--- config.mk ---
export PLATFORM = asap7
export DESIGN_NAME = rr_arbiter_4
export DESIGN_NICKNAME = d
export VERILOG_FILES = /design/src/rtl/arb_pkg.sv /design/src/rtl/prio_enc_rr.sv /design/src/rtl/rr_arbiter_4.sv
export SDC_FILE = /design/constraint.sdc
export NUM_CORES = 1
export LEC_CHECK = 0
export ABC_AREA = 1
export BUFFER_PORTS_ARGS = -buffer_cell BUFx2_ASAP7_75t_R
export CORE_MARGIN = 1
export CORE_UTILIZATION = 40
export CORNER = WC
export DETAILED_ROUTE_END_ITERATION = 10
export PLACE_DENSITY = 0.6
export SYNTH_ARGS = -nofsm -noshare
export SYNTH_HDL_FRONTEND = slang
export SYNTH_HIERARCHICAL = 1
export SYNTH_MINIMUM_KEEP_SIZE = 0
export SYNTH_SLANG_ARGS = --single-unit
--- constraint.sdc ---
# times in ps, capacitances in fF
create_clock -name clk -period 940 [get_ports clk]
set_clock_uncertainty 5 [all_clocks]
set_input_delay 282 -clock clk [delete_from_list [all_inputs] [get_ports clk]]
set_output_delay 282 -clock clk [all_outputs]
set_load 1 [all_outputs]
--- src/rtl/arb_pkg.sv ---
// Shared definitions for the round-robin arbiter: FSM encodings, default sizes
// and an index-width helper usable in parameter expressions.
package arb_pkg;

    localparam int ARB_N_DEF        = 4;
    localparam int ARB_MAX_HOLD_DEF = 16;

    typedef enum logic {
        ST_IDLE  = 1'b0,
        ST_GRANT = 1'b1
    } arb_state_t;

    // Clamped to 1 so a degenerate N never produces a zero-width index.
    function automatic int idx_width(input int n);
        return (n < 2) ? 1 : $clog2(n);
    endfunction

endpackage

--- src/rtl/prio_enc_rr.sv ---
// Circular priority encoder: the first set req bit found scanning from ptr
// upward, wrapping modulo N. Purely combinational.
module prio_enc_rr
    import arb_pkg::*;
#(
    parameter int N    = ARB_N_DEF,
    parameter int IDXW = idx_width(N)
) (
    input  logic [N-1:0]    req,
    input  logic [IDXW-1:0] ptr,
    output logic [IDXW-1:0] idx,
    output logic            any
);

    logic [2*N-1:0] dbl;
    logic [N-1:0]   rot;
    logic [IDXW-1:0] off;
    logic [IDXW:0]   sum;

    // Duplicating req lets a plain right shift act as a rotate for any N.
    always_comb begin
        dbl = {req, req} >> ptr;
        rot = dbl[N-1:0];
    end

    always_comb begin
        off = '0;
        for (int i = N - 1; i >= 0; i--) begin
            if (rot[i]) off = IDXW'(i);
        end
    end

    always_comb begin
        sum = {1'b0, ptr} + {1'b0, off};
        if (sum >= (IDXW+1)'(N)) sum = sum - (IDXW+1)'(N);
        idx = sum[IDXW-1:0];
        any = |req;
    end

endmodule

--- src/rtl/rr_arbiter_4.sv ---
// Round-robin arbiter with grant hold: one owner at a time, released on done,
// on request drop, or forcibly after MAX_HOLD cycles.
module rr_arbiter_4
    import arb_pkg::*;
#(
    parameter int N        = ARB_N_DEF,
    parameter int IDXW     = idx_width(N),
    parameter int MAX_HOLD = ARB_MAX_HOLD_DEF,
    parameter int CW       = $clog2(MAX_HOLD + 1)
) (
    input  logic            clk,
    input  logic            rst_n,
    input  logic            en,
    input  logic [N-1:0]    req,
    input  logic            done,
    output logic [N-1:0]    grant,
    output logic [IDXW-1:0] grant_idx,
    output logic            busy,
    output logic            timeout
);

    arb_state_t      state, state_nxt;
    logic [IDXW-1:0] ptr, ptr_nxt;
    logic [CW-1:0]   hold_cnt, cnt_nxt;
    logic [N-1:0]    grant_nxt;
    logic [IDXW-1:0] idx_nxt;
    logic            busy_nxt, timeout_nxt;

    logic [IDXW-1:0] win_idx;
    logic            win_any;
    logic            rel_norm, rel_max, release_now;
    logic [IDXW:0]   ptr_inc;

    prio_enc_rr #(.N(N), .IDXW(IDXW)) u_enc (
        .req (req),
        .ptr (ptr),
        .idx (win_idx),
        .any (win_any)
    );

    // A normal release (done or request drop) masks the timeout pulse.
    always_comb begin
        rel_norm    = done | ~req[grant_idx];
        rel_max     = (hold_cnt == CW'(MAX_HOLD));
        release_now = (state == ST_GRANT) & (rel_norm | rel_max);
        ptr_inc     = {1'b0, grant_idx} + (IDXW+1)'(1);
    end

    always_ff @(posedge clk or negedge rst_n) begin
        if (!rst_n) begin
            state     <= ST_IDLE;
            ptr       <= '0;
            hold_cnt  <= '0;
            grant     <= '0;
            grant_idx <= '0;
            busy      <= 1'b0;
            timeout   <= 1'b0;
        end else begin
            state     <= state_nxt;
            ptr       <= ptr_nxt;
            hold_cnt  <= cnt_nxt;
            grant     <= grant_nxt;
            grant_idx <= idx_nxt;
            busy      <= busy_nxt;
            timeout   <= timeout_nxt;
        end
    end

    always_comb begin
        state_nxt = state;
        case (state)
            ST_IDLE:  if (en && win_any) state_nxt = ST_GRANT;
            ST_GRANT: if (release_now)   state_nxt = ST_IDLE;
            default:                     state_nxt = ST_IDLE;
        endcase
    end

    always_comb begin
        ptr_nxt     = ptr;
        cnt_nxt     = hold_cnt;
        grant_nxt   = grant;
        idx_nxt     = grant_idx;
        busy_nxt    = busy;
        timeout_nxt = 1'b0;
        case (state)
            ST_IDLE: begin
                if (en && win_any) begin
                    grant_nxt = {{(N-1){1'b0}}, 1'b1} << win_idx;
                    idx_nxt   = win_idx;
                    busy_nxt  = 1'b1;
                    cnt_nxt   = CW'(1);
                end
            end
            ST_GRANT: begin
                if (release_now) begin
                    grant_nxt   = '0;
                    idx_nxt     = '0;
                    busy_nxt    = 1'b0;
                    cnt_nxt     = '0;
                    ptr_nxt     = (ptr_inc == (IDXW+1)'(N)) ? '0 : ptr_inc[IDXW-1:0];
                    timeout_nxt = rel_max & ~rel_norm;
                end else begin
                    cnt_nxt = hold_cnt + CW'(1);
                end
            end
            default: begin
                grant_nxt = '0;
                idx_nxt   = '0;
                busy_nxt  = 1'b0;
                cnt_nxt   = '0;
            end
        endcase
    end

endmodule
==> impl_metrics.toml, run 1 <==
[routing]
routed_wl_um = 305
routedWlPerCell_um = 1.29
ant_nets = 0
maxUsedRoutingLayer = "M5"
dr.pass1.iters = 2
wl_m2_um = 131
route.m3.wl_um = 144
route.detailed.drc = 0
dr_total_vias = 1299
wl_m4_um = 23
vias_per_cell = 5.48
initialDrtViolationCount = 13

[outcome]
status = "finished clean"

[finish]
drive_gt1_share_pct = 29.4
postLayoutCoreUtil_pct = 48.8
layout.cells.non_filler = 237
nets = 196
syn_to_final_growth_pct = 15.3
diodes = 0

[power_and_ir_drop]
finalPower_mw = 0.113
power_density_mw_per_mm2 = 4870
leakage_nw = 218
peakVddDrop_mv = 1.02

[die]
core_area_um2 = 47.4
pin_count = 16
rows = 25
die-area_um2 = 82.4
die_h_um = 9.08
start_util_pct = 42.3
dieWidth_um = 9.08

[clock_tree]
clk_latency_ps = 65
cts.clk_slew.worst_paths_ps = 45
cts_setup_buffers = 0
cts_resized = 0
htree_levels = 1
cts_buffer_depth = 2
cts_hold_buf = 0
numCtsBuffers = 3
cts.sinks = 16
cts_root_buf = "BUFx2"
cts_tree = "built"

[sta]
slew_viol_final = 0
finalCriticalPeriod_ps = 647
tightest_slew_ps = 236
finalHoldViolations = 0
setup-violations-final = 0
final.period_utilization_pct = 68.8
maxSlewHeadroom_pct = 26.4
rsz0062_at_grt = "no"
fmax_mhz = 1550
setup_tns_ps = 0
hold_ws_ps = 76.5

[yosys]
yosys-top-cells-area = "DFFASRHQNx1 (30%), OAI21x1 (15%), NAND2x1 (7.0%)"
ys_warn_count = 33
synth_cells = 155
avgSynthCellArea_um2 = 0.129
yosys-top-cells-count = "OAI21x1 (26), INVx1 (24), DFFASRHQNx1 (16), NAND2x1 (16), AOI21x1 (10)"
ys_async_sr_fraction_pct = 100
synth_cell_types = 25
synth.cell_area_um2 = 20.0
ys_seq_area_share_pct = 30.3
yosysMostFrequentCell = "OAI21x1"
synth_seq_cells = 16
ys.flop_type = "DFFASRHQNx1"
yosysTopAreaCell = "DFFASRHQNx1"
synth_top_area_share_pct = 30.3

[worst_hold_path]
hold_path.class = "flop to flop"

[placement]
dp.cells = 233
port_buffers = 15
hpwlAfterDp_um = 257
gp_congestion = 0.485

[global_route]
grt.total_usage_pct = 5.31
grt_max_degree = 17
grt_pass1_vias = 1234
grt_first_pass_wirelength_um = 551
grt-ovfl-total = 0

[worst_setup_path]
startpoint_type = "flop"
critPathArrivalTime_ps = 676
cp.required_ps = 969
worstSetupPathType = "flop to flop"
reg2reg_slack_ps = 293
path_max_fanout = 9
endpoint_kind = "flop"

[flow_run]
cap_viol_max_count = 0
[layer usage]
layer  global-route usage (%)  up-vias
M7                          0        -
M6                          0        0
M5                      0.812        0
M4                       2.64        7
M3                       9.66       33
M2                       12.8      726
M1                          -      533
[critical path: stages (launching register included)]
cell and delay, ps:
DFFASRHQNx1 92, INVx1 82, BUFx2 91, INVx2 44
NAND2x1 35, AOI21x1 26, NOR2x2 34, OAI21x1 29
NAND3x1 31, OAI21x1 33, NAND2x2 27, INVx1 21
OR3x1 51, OAI21x1 14
[layout make-up]
class / instances / area [um^2]
repair buffers: 16 / 1.17
well taps: 50 / 1.46
inverters: 29 / 1.46
multi-input cells: 106 / 11.9
flip-flops and latches: 16 / 6.07
clock buffers: 4 / 0.394
tie cells: 16 / 0.700
fillers: 259 / 24.3
[cell families (layout without fill, tap and decap cells)]
family	Yosys count	after routing	synth area share, %
and+or+nand+nor	63	63	33.7
AOI/OAI and AO/OA	39	39	22.3
buffers and inverters	32	49	10.3
DFF	16	16	30.3
xor gates and xnor gates	4	4	3.20
other	1	16	0.218
[layout by cell type (no fill, tap or decap)]
cell type,instances
AND2x2,7
AND3x1,1
AO21x1,2
AOI21x1,10
BUFx2,19
BUFx8,1
DFFASRHQNx1,16
INVx1,24
INVx2,3
INVx4,1
INVx8,1
NAND2x1,16
NAND2x2,7
NAND3x1,1
NOR2x1,8
NOR2x2,9
NOR3x1,3
OA21x2,1
OAI21x1,26
OR2x2,2
OR3x1,8
OR4x1,1
TIEHIx1,16
XNOR2x2,2
XOR2x2,2
[where the power goes]
group | total [mW] | internal (mW) | switching, mW
clock | 0.0102 | 0.00535 | 0.00489
sequential | 0.0240 | 0.0194 | 0.00455
combinational | 0.0783 | 0.0287 | 0.0495
[path summary, 6_finish.rpt]
path,startpoint,end,cells past startpoint
setup / recovery,ptr[0],grant_idx[1],13
max in group asynchronous,rst_n,hold_cnt[2],1
hold reg to reg,grant[1],grant[1],1
setup reg to reg,ptr[0],grant_idx[1],13
min in group asynchronous,rst_n,busy,1
hold / removal,grant[1],grant[1],1
[per-stage QoR]
step / worst slack [ps] / cell area [um^2]
3_5_place_dp: 256 / 22.7
2_1_floorplan: 339 / 20.7
6_report: 293 / 23.1
4_1_cts: 290 / 23.1
5_1_grt: 260 / 23.1
3_3_place_gp: 259 / 22.7
[sequential cells by signal (all words and copies together) (netlist names)]
register   count
hold_cnt       5
state          1
grant_idx      2
grant          4
timeout        1
busy           1
ptr            2
(Power assumes the default switching activity.)
==> inputs of run 2 (changes only) <==
Clock period 940 ps to 672 ps, I/O delays scaled along.
==> run 2 against run 1 <==
Compared with the run above:
- critical path depth decreased by 1
- wire length increased by 0.66%
- register-to-register slack got worse by 200 ps
- critical endpoint unchanged
- largest cell class unchanged
==> impl_metrics.toml, run 2 (synthesis results as in run 1) <==
[sta]
rsz0062_at_grt = "no"
tightest_slew_ps = 201
final.period_utilization_pct = 85.7
slew_viol_final = 0
finalHoldViolations = 0
setup-violations-final = 0
fmax_mhz = 1740
maxSlewHeadroom_pct = 37.2
setup_tns_ps = 0
finalCriticalPeriod_ps = 576
setup_slack_ps = 96.3
hold_ws_ps = 75.8

[power_and_ir_drop]
seq_power_share_pct = 21.3
switching_share_pct = 52.4
peakVddDrop_mv = 1.38
p_int_mw = 0.0750
combinationalPowerShare_pct = 69.5
switching_power_mw = 0.0828
pwr-share-clk_pct = 9.2
power_density_mw_per_mm2 = 6810
leakage_nw = 219

[placement]
gp_congestion = 0.488
pre_cts_ws_ps = 75.3
hpwlAfterDp_um = 256
port_buffers = 15

[worst_setup_path]
critPathArrivalTime_ps = 604
critical_path.most_common_cell = "OAI21x1"
reg2reg_slack_ps = 96
cp-startpoint = "ptr[0]"
reg2reg_to = "grant_idx[1]"
cp_slowest_cell = "DFFASRHQNx1"
critical_path_depth = 12
worstSetupPathType = "flop to flop"
cp_cell_sequence = "INVx1 > BUFx3 > AND2x2 > OAI21x1 > NAND2x1 > NOR2x2 > NOR3x1 > OAI21x1 > NAND2x2 > INVx1 > OR3x1 > OAI21x1"
r2r-start = "ptr[0]"
endpoint_kind = "flop"
cp_num_buf_inv = 3
r2r_cells = 12
critPathMaxStageDelay_ps = 93
cp.required_ps = 701
startpoint_type = "flop"
critical_path.top_delay_family = "simple AND/OR/NAND/NOR gates"
path_max_fanout = 10
cp-endpoint = "grant_idx[1]"

[outcome]
status = "finished clean"

[finish]
largestRegisters = "hold_cnt x5, grant x4"
nets = 197
final_common_cell = "OAI21x1"
drive_gt1_share_pct = 29.8
postLayoutCoreUtil_pct = 49.0
nFillCells = 266
largest-register = "hold_cnt"
multi_input_area_um2 = 11.9
largest_reg_flops = 5
syn_to_final_growth_pct = 15.7
diodes = 0
layout_common_cells = "OAI21x1 (26), INVx1 (24), BUFx2 (19)"
seqCellArea_um2 = 6.07

[global_route]
grt_pass1_vias = 1285
grt_first_pass_wirelength_um = 547
grt_max_degree = 17
grt-ovfl-total = 0
grt.total_usage_pct = 5.32

[routing]
wl_m4_um = 28
route.m3.wl_um = 143
wl_m2_um = 126
ant_nets = 0
dr.pass1.iters = 2
vias_per_cell = 5.45
route.detailed.drc = 0
routedWlPerCell_um = 1.29
initialDrtViolationCount = 21
routed_wl_um = 307
dr_total_vias = 1296

[clock_tree]
cts_root_buf = "BUFx2"
htree_levels = 1
cts_buffer_depth = 2
clk_latency_ps = 65
cts_setup_buffers = 0
cts_resized = 0
numCtsBuffers = 3
cts.clk_slew.worst_paths_ps = 44
cts_tree = "built"
cts.sinks = 16
cts_hold_buf = 0

[flow_run]
cap_viol_max_count = 0

[die]
pin_count = 16
die_h_um = 9.08
core_area_um2 = 47.4
start_util_pct = 42.3
rows = 25
die-area_um2 = 82.4
dieWidth_um = 9.08

[worst_hold_path]
hold_path.class = "flop to flop"
## run 2: power groups by stage
stage | Clock, mW | Combinational, mW | Sequential (mW)
floorplan | 0 | 0.104 | 0.0322
global placement | 0 | 0.110 | 0.0342
detailed placement | 0 | 0.111 | 0.0342
CTS | 0.0148 | 0.111 | 0.0337
global route | 0.0155 | 0.117 | 0.0342
finish | 0.0145 | 0.110 | 0.0336
## run 2: cell type report
class / count / area share [%]
tap: 50 / 6.29
timing repair buffer: 17 / 5.41
clock buffer: 4 / 1.70
tie: 16 / 3.02
multi-input combinational: 106 / 51.2
sequential: 16 / 26.1
inverter: 29 / 6.29
## run 2: routing by layer
| layer | GRT usage (%) | share of wire, % |
|---|---|---|
| M2 | 12.2 | 41 |
| M3 | 9.82 | 47 |
| M4 | 2.74 | 9.1 |
| M5 | 1.24 | 2.6 |
| M6 | 0 | 0 |
| M7 | 0 | 0 |
## run 2: worst min path at each step
| stage | startpoint | to | cells past startpoint |
|---|---|---|---|
| 2_1_floorplan | grant[0] | grant[0] | 1 |
| 3_3_place_gp | grant[0] | grant[0] | 1 |
| 3_5_place_dp | grant[2] | grant[2] | 1 |
| 4_1_cts | grant[2] | grant[2] | 1 |
| 5_1_grt | grant[2] | grant[2] | 1 |
| 6_report | grant[2] | grant[2] | 1 |
## run 2: per-stage QoR
stage / total power [mW] / std cells / area [um^2]
3_3_place_gp: 0.144 / 234 / 22.8
6_report: 0.158 / 238 / 23.2
4_1_cts: 0.159 / 238 / 23.2
5_1_grt: 0.167 / 238 / 23.2
2_1_floorplan: 0.136 / 170 / 20.7
3_5_place_dp: 0.145 / 234 / 22.8
==> inputs of run 3 (changes only) <==
--- a/config.mk
+++ b/config.mk
@@ -9,8 +9,8 @@
 export BUFFER_PORTS_ARGS = -buffer_cell BUFx2_ASAP7_75t_R
 export CORE_MARGIN = 1
-export CORE_UTILIZATION = 40
+export CORE_UTILIZATION = 49
 export CORNER = WC
 export DETAILED_ROUTE_END_ITERATION = 10
-export PLACE_DENSITY = 0.6
+export PLACE_DENSITY = 0.7
 export SYNTH_ARGS = -nofsm -noshare
 export SYNTH_HDL_FRONTEND = slang
--- a/constraint.sdc
+++ b/constraint.sdc
@@ -4,3 +4,3 @@
 set_input_delay 201.6 -clock clk [delete_from_list [all_inputs] [get_ports clk]]
 set_output_delay 201.6 -clock clk [all_outputs]
-set_load 1 [all_outputs]
+set_load 0.5 [all_outputs]
==> run 3 against run 2 <==
Compared with the run above:
- wire length rose by 1.6%
- core utilization is 9.9 points higher
- sequential share of layout area up 0.099 points
- register-to-register slack got worse by 9 ps
- non-clock buffer count unchanged
- sequential power about the same
- power is essentially flat
- hold slack better by 1.1 ps
- first-iteration DRC count rose by 29%
- clock-buffer cell count stayed put
- flip-flop and latch count stayed put
- die area is 14% lower
- critical path type unchanged
- critical endpoint unchanged
- largest cell class unchanged
==> impl_metrics.toml, run 3 (synthesis results as in run 1) <==
[finish]
largest_reg_flops = 5
drive_gt1_share_pct = 29.8
layout_common_cells = "OAI21x1 (26), INVx1 (24), BUFx2 (19)"
postLayoutCoreUtil_pct = 58.9
syn_to_final_growth_pct = 15.3
fin_area_um2 = 23.1
diodes = 0
largest-register = "hold_cnt"
largestRegisters = "hold_cnt x5, grant x4"
final_common_cell = "OAI21x1"
nFillCells = 205
nets = 197

[worst_setup_path]
path_max_fanout = 9
critPathMaxStageDelay_ps = 94
startpoint_type = "flop"
cp.required_ps = 697
critPathArrivalTime_ps = 610
endpoint_kind = "flop"
reg2reg_slack_ps = 87
reg2reg_to = "grant_idx[1]"
cp_slowest_cell = "DFFASRHQNx1"
critical_path.most_common_cell = "OAI21x1"
cp_cell_sequence = "INVx1 > BUFx5 > AND2x2 > OAI21x1 > NAND2x1 > NOR2x2 > NOR3x1 > OAI21x1 > NAND2x2 > INVx1 > OR3x1 > OAI21x1"
r2r-start = "ptr[0]"
worstSetupPathType = "flop to flop"
r2r_cells = 12

[power_and_ir_drop]
peakVddDrop_mv = 1.97
leakage_nw = 220
power_density_mw_per_mm2 = 6840

[sta]
setup-violations-final = 0
rsz0062_at_grt = "no"
maxSlewHeadroom_pct = 37.5
finalCriticalPeriod_ps = 585
setup_slack_ps = 87.2
finalHoldViolations = 0
slew_viol_final = 0
final.period_utilization_pct = 87.0
tightest_slew_ps = 200
setup_tns_ps = 0
fmax_mhz = 1710

[routing]
dr_total_vias = 1295
vias_per_cell = 5.53
routed_wl_um = 312
route.detailed.drc = 0
routedWlPerCell_um = 1.33
ant_nets = 0
dr.pass1.iters = 3
initialDrtViolationCount = 27

[global_route]
grt.total_usage_pct = 6.16
grt_pass1_vias = 1256
grt_max_degree = 17
grt_first_pass_wirelength_um = 555
grt-ovfl-total = 0

[worst_hold_path]
hold_path.class = "flop to flop"
hold_depth = 1
min_to = "grant[0]"
holdCritStartpoint = "grant[0]"

[clock_tree]
cts_tree = "built"
cts_buffer_depth = 2
htree_levels = 1
cts_resized = 0
clk_latency_ps = 64
numCtsBuffers = 3
cts.clk_slew.worst_paths_ps = 44
cts_root_buf = "BUFx2"
cts_hold_buf = 0
cts_setup_buffers = 0
cts.sinks = 16

[die]
die_h_um = 8.40
die-area_um2 = 70.5
core_area_um2 = 39.2
pin_count = 16
dieWidth_um = 8.40
start_util_pct = 51.1
rows = 23

[placement]
pre_cts_ws_ps = 71.6
port_buffers = 15
placed_cell_area_um2 = 22.7
gp_congestion = 0.511
hpwlAfterDp_um = 256

[outcome]
status = "finished clean"

[flow_run]
cap_viol_max_count = 0
run 3: changes by cell type in the layout (fill, tap and decap cells not counted):
cell	change
BUFx3	-1
BUFx5	+1
run 3: area by class of cell:
class / count / area [um^2] / area share (%)
Clock buffer: 4 / 0.394 / 1.70
Multi-Input combinational cell: 106 / 11.9 / 51.4
Tap cell: 46 / 1.34 / 5.80
Sequential cell: 16 / 6.07 / 26.2
Tie cell: 16 / 0.700 / 3.03
Timing Repair Buffer: 17 / 1.28 / 5.55
Inverter: 29 / 1.46 / 6.31
run 3: layer usage:
metal	routed length, um	global-route usage [%]
M4	28	2.52
M5	1	0.504
M6	0	0
M7	0	0
M3	147	11.8
M2	134	15.2
run 3: how the worst max path moves through the flow:
stage | to | slack, ps | startpoint | cells after the start
final | grant_idx[1] | 87 | ptr[0] | 12
after global routing | grant_idx[1] | 55 | ptr[0] | 12
after CTS | grant_idx[1] | 83 | ptr[0] | 12
after detailed placement | grant_idx[1] | 72 | req[0] | 12
after global placement | grant_idx[1] | 76 | req[1] | 12
after floorplan | grant_idx[1] | 151 | req[1] | 12
run 3: critical path, delay by kind of cell (launching register included):
kind | cells | cell delay (ps)
AOI/OAI and AO/OA | 3 | 52
buffers and inverters | 3 | 171
DFF | 1 | 94
and+or+nand+nor | 6 | 224
run 3: metrics by stage:
| stage | std cells | hold slack, ps | power [mW] |
|---|---|---|---|
| final | 234 | 76.9 | 0.158 |
| after global routing | 234 | 80.5 | 0.166 |
| after CTS | 234 | 77.2 | 0.159 |
| after detailed placement | 230 | 78.1 | 0.145 |
| after global placement | 230 | 77.3 | 0.143 |
| after floorplan | 170 | 74.0 | 0.136 |
run 3: power breakdown:
part | internal [mW] | switching (mW)
logic | 0.0408 | 0.0690
registers | 0.0271 | 0.00669
clock network | 0.00748 | 0.00673
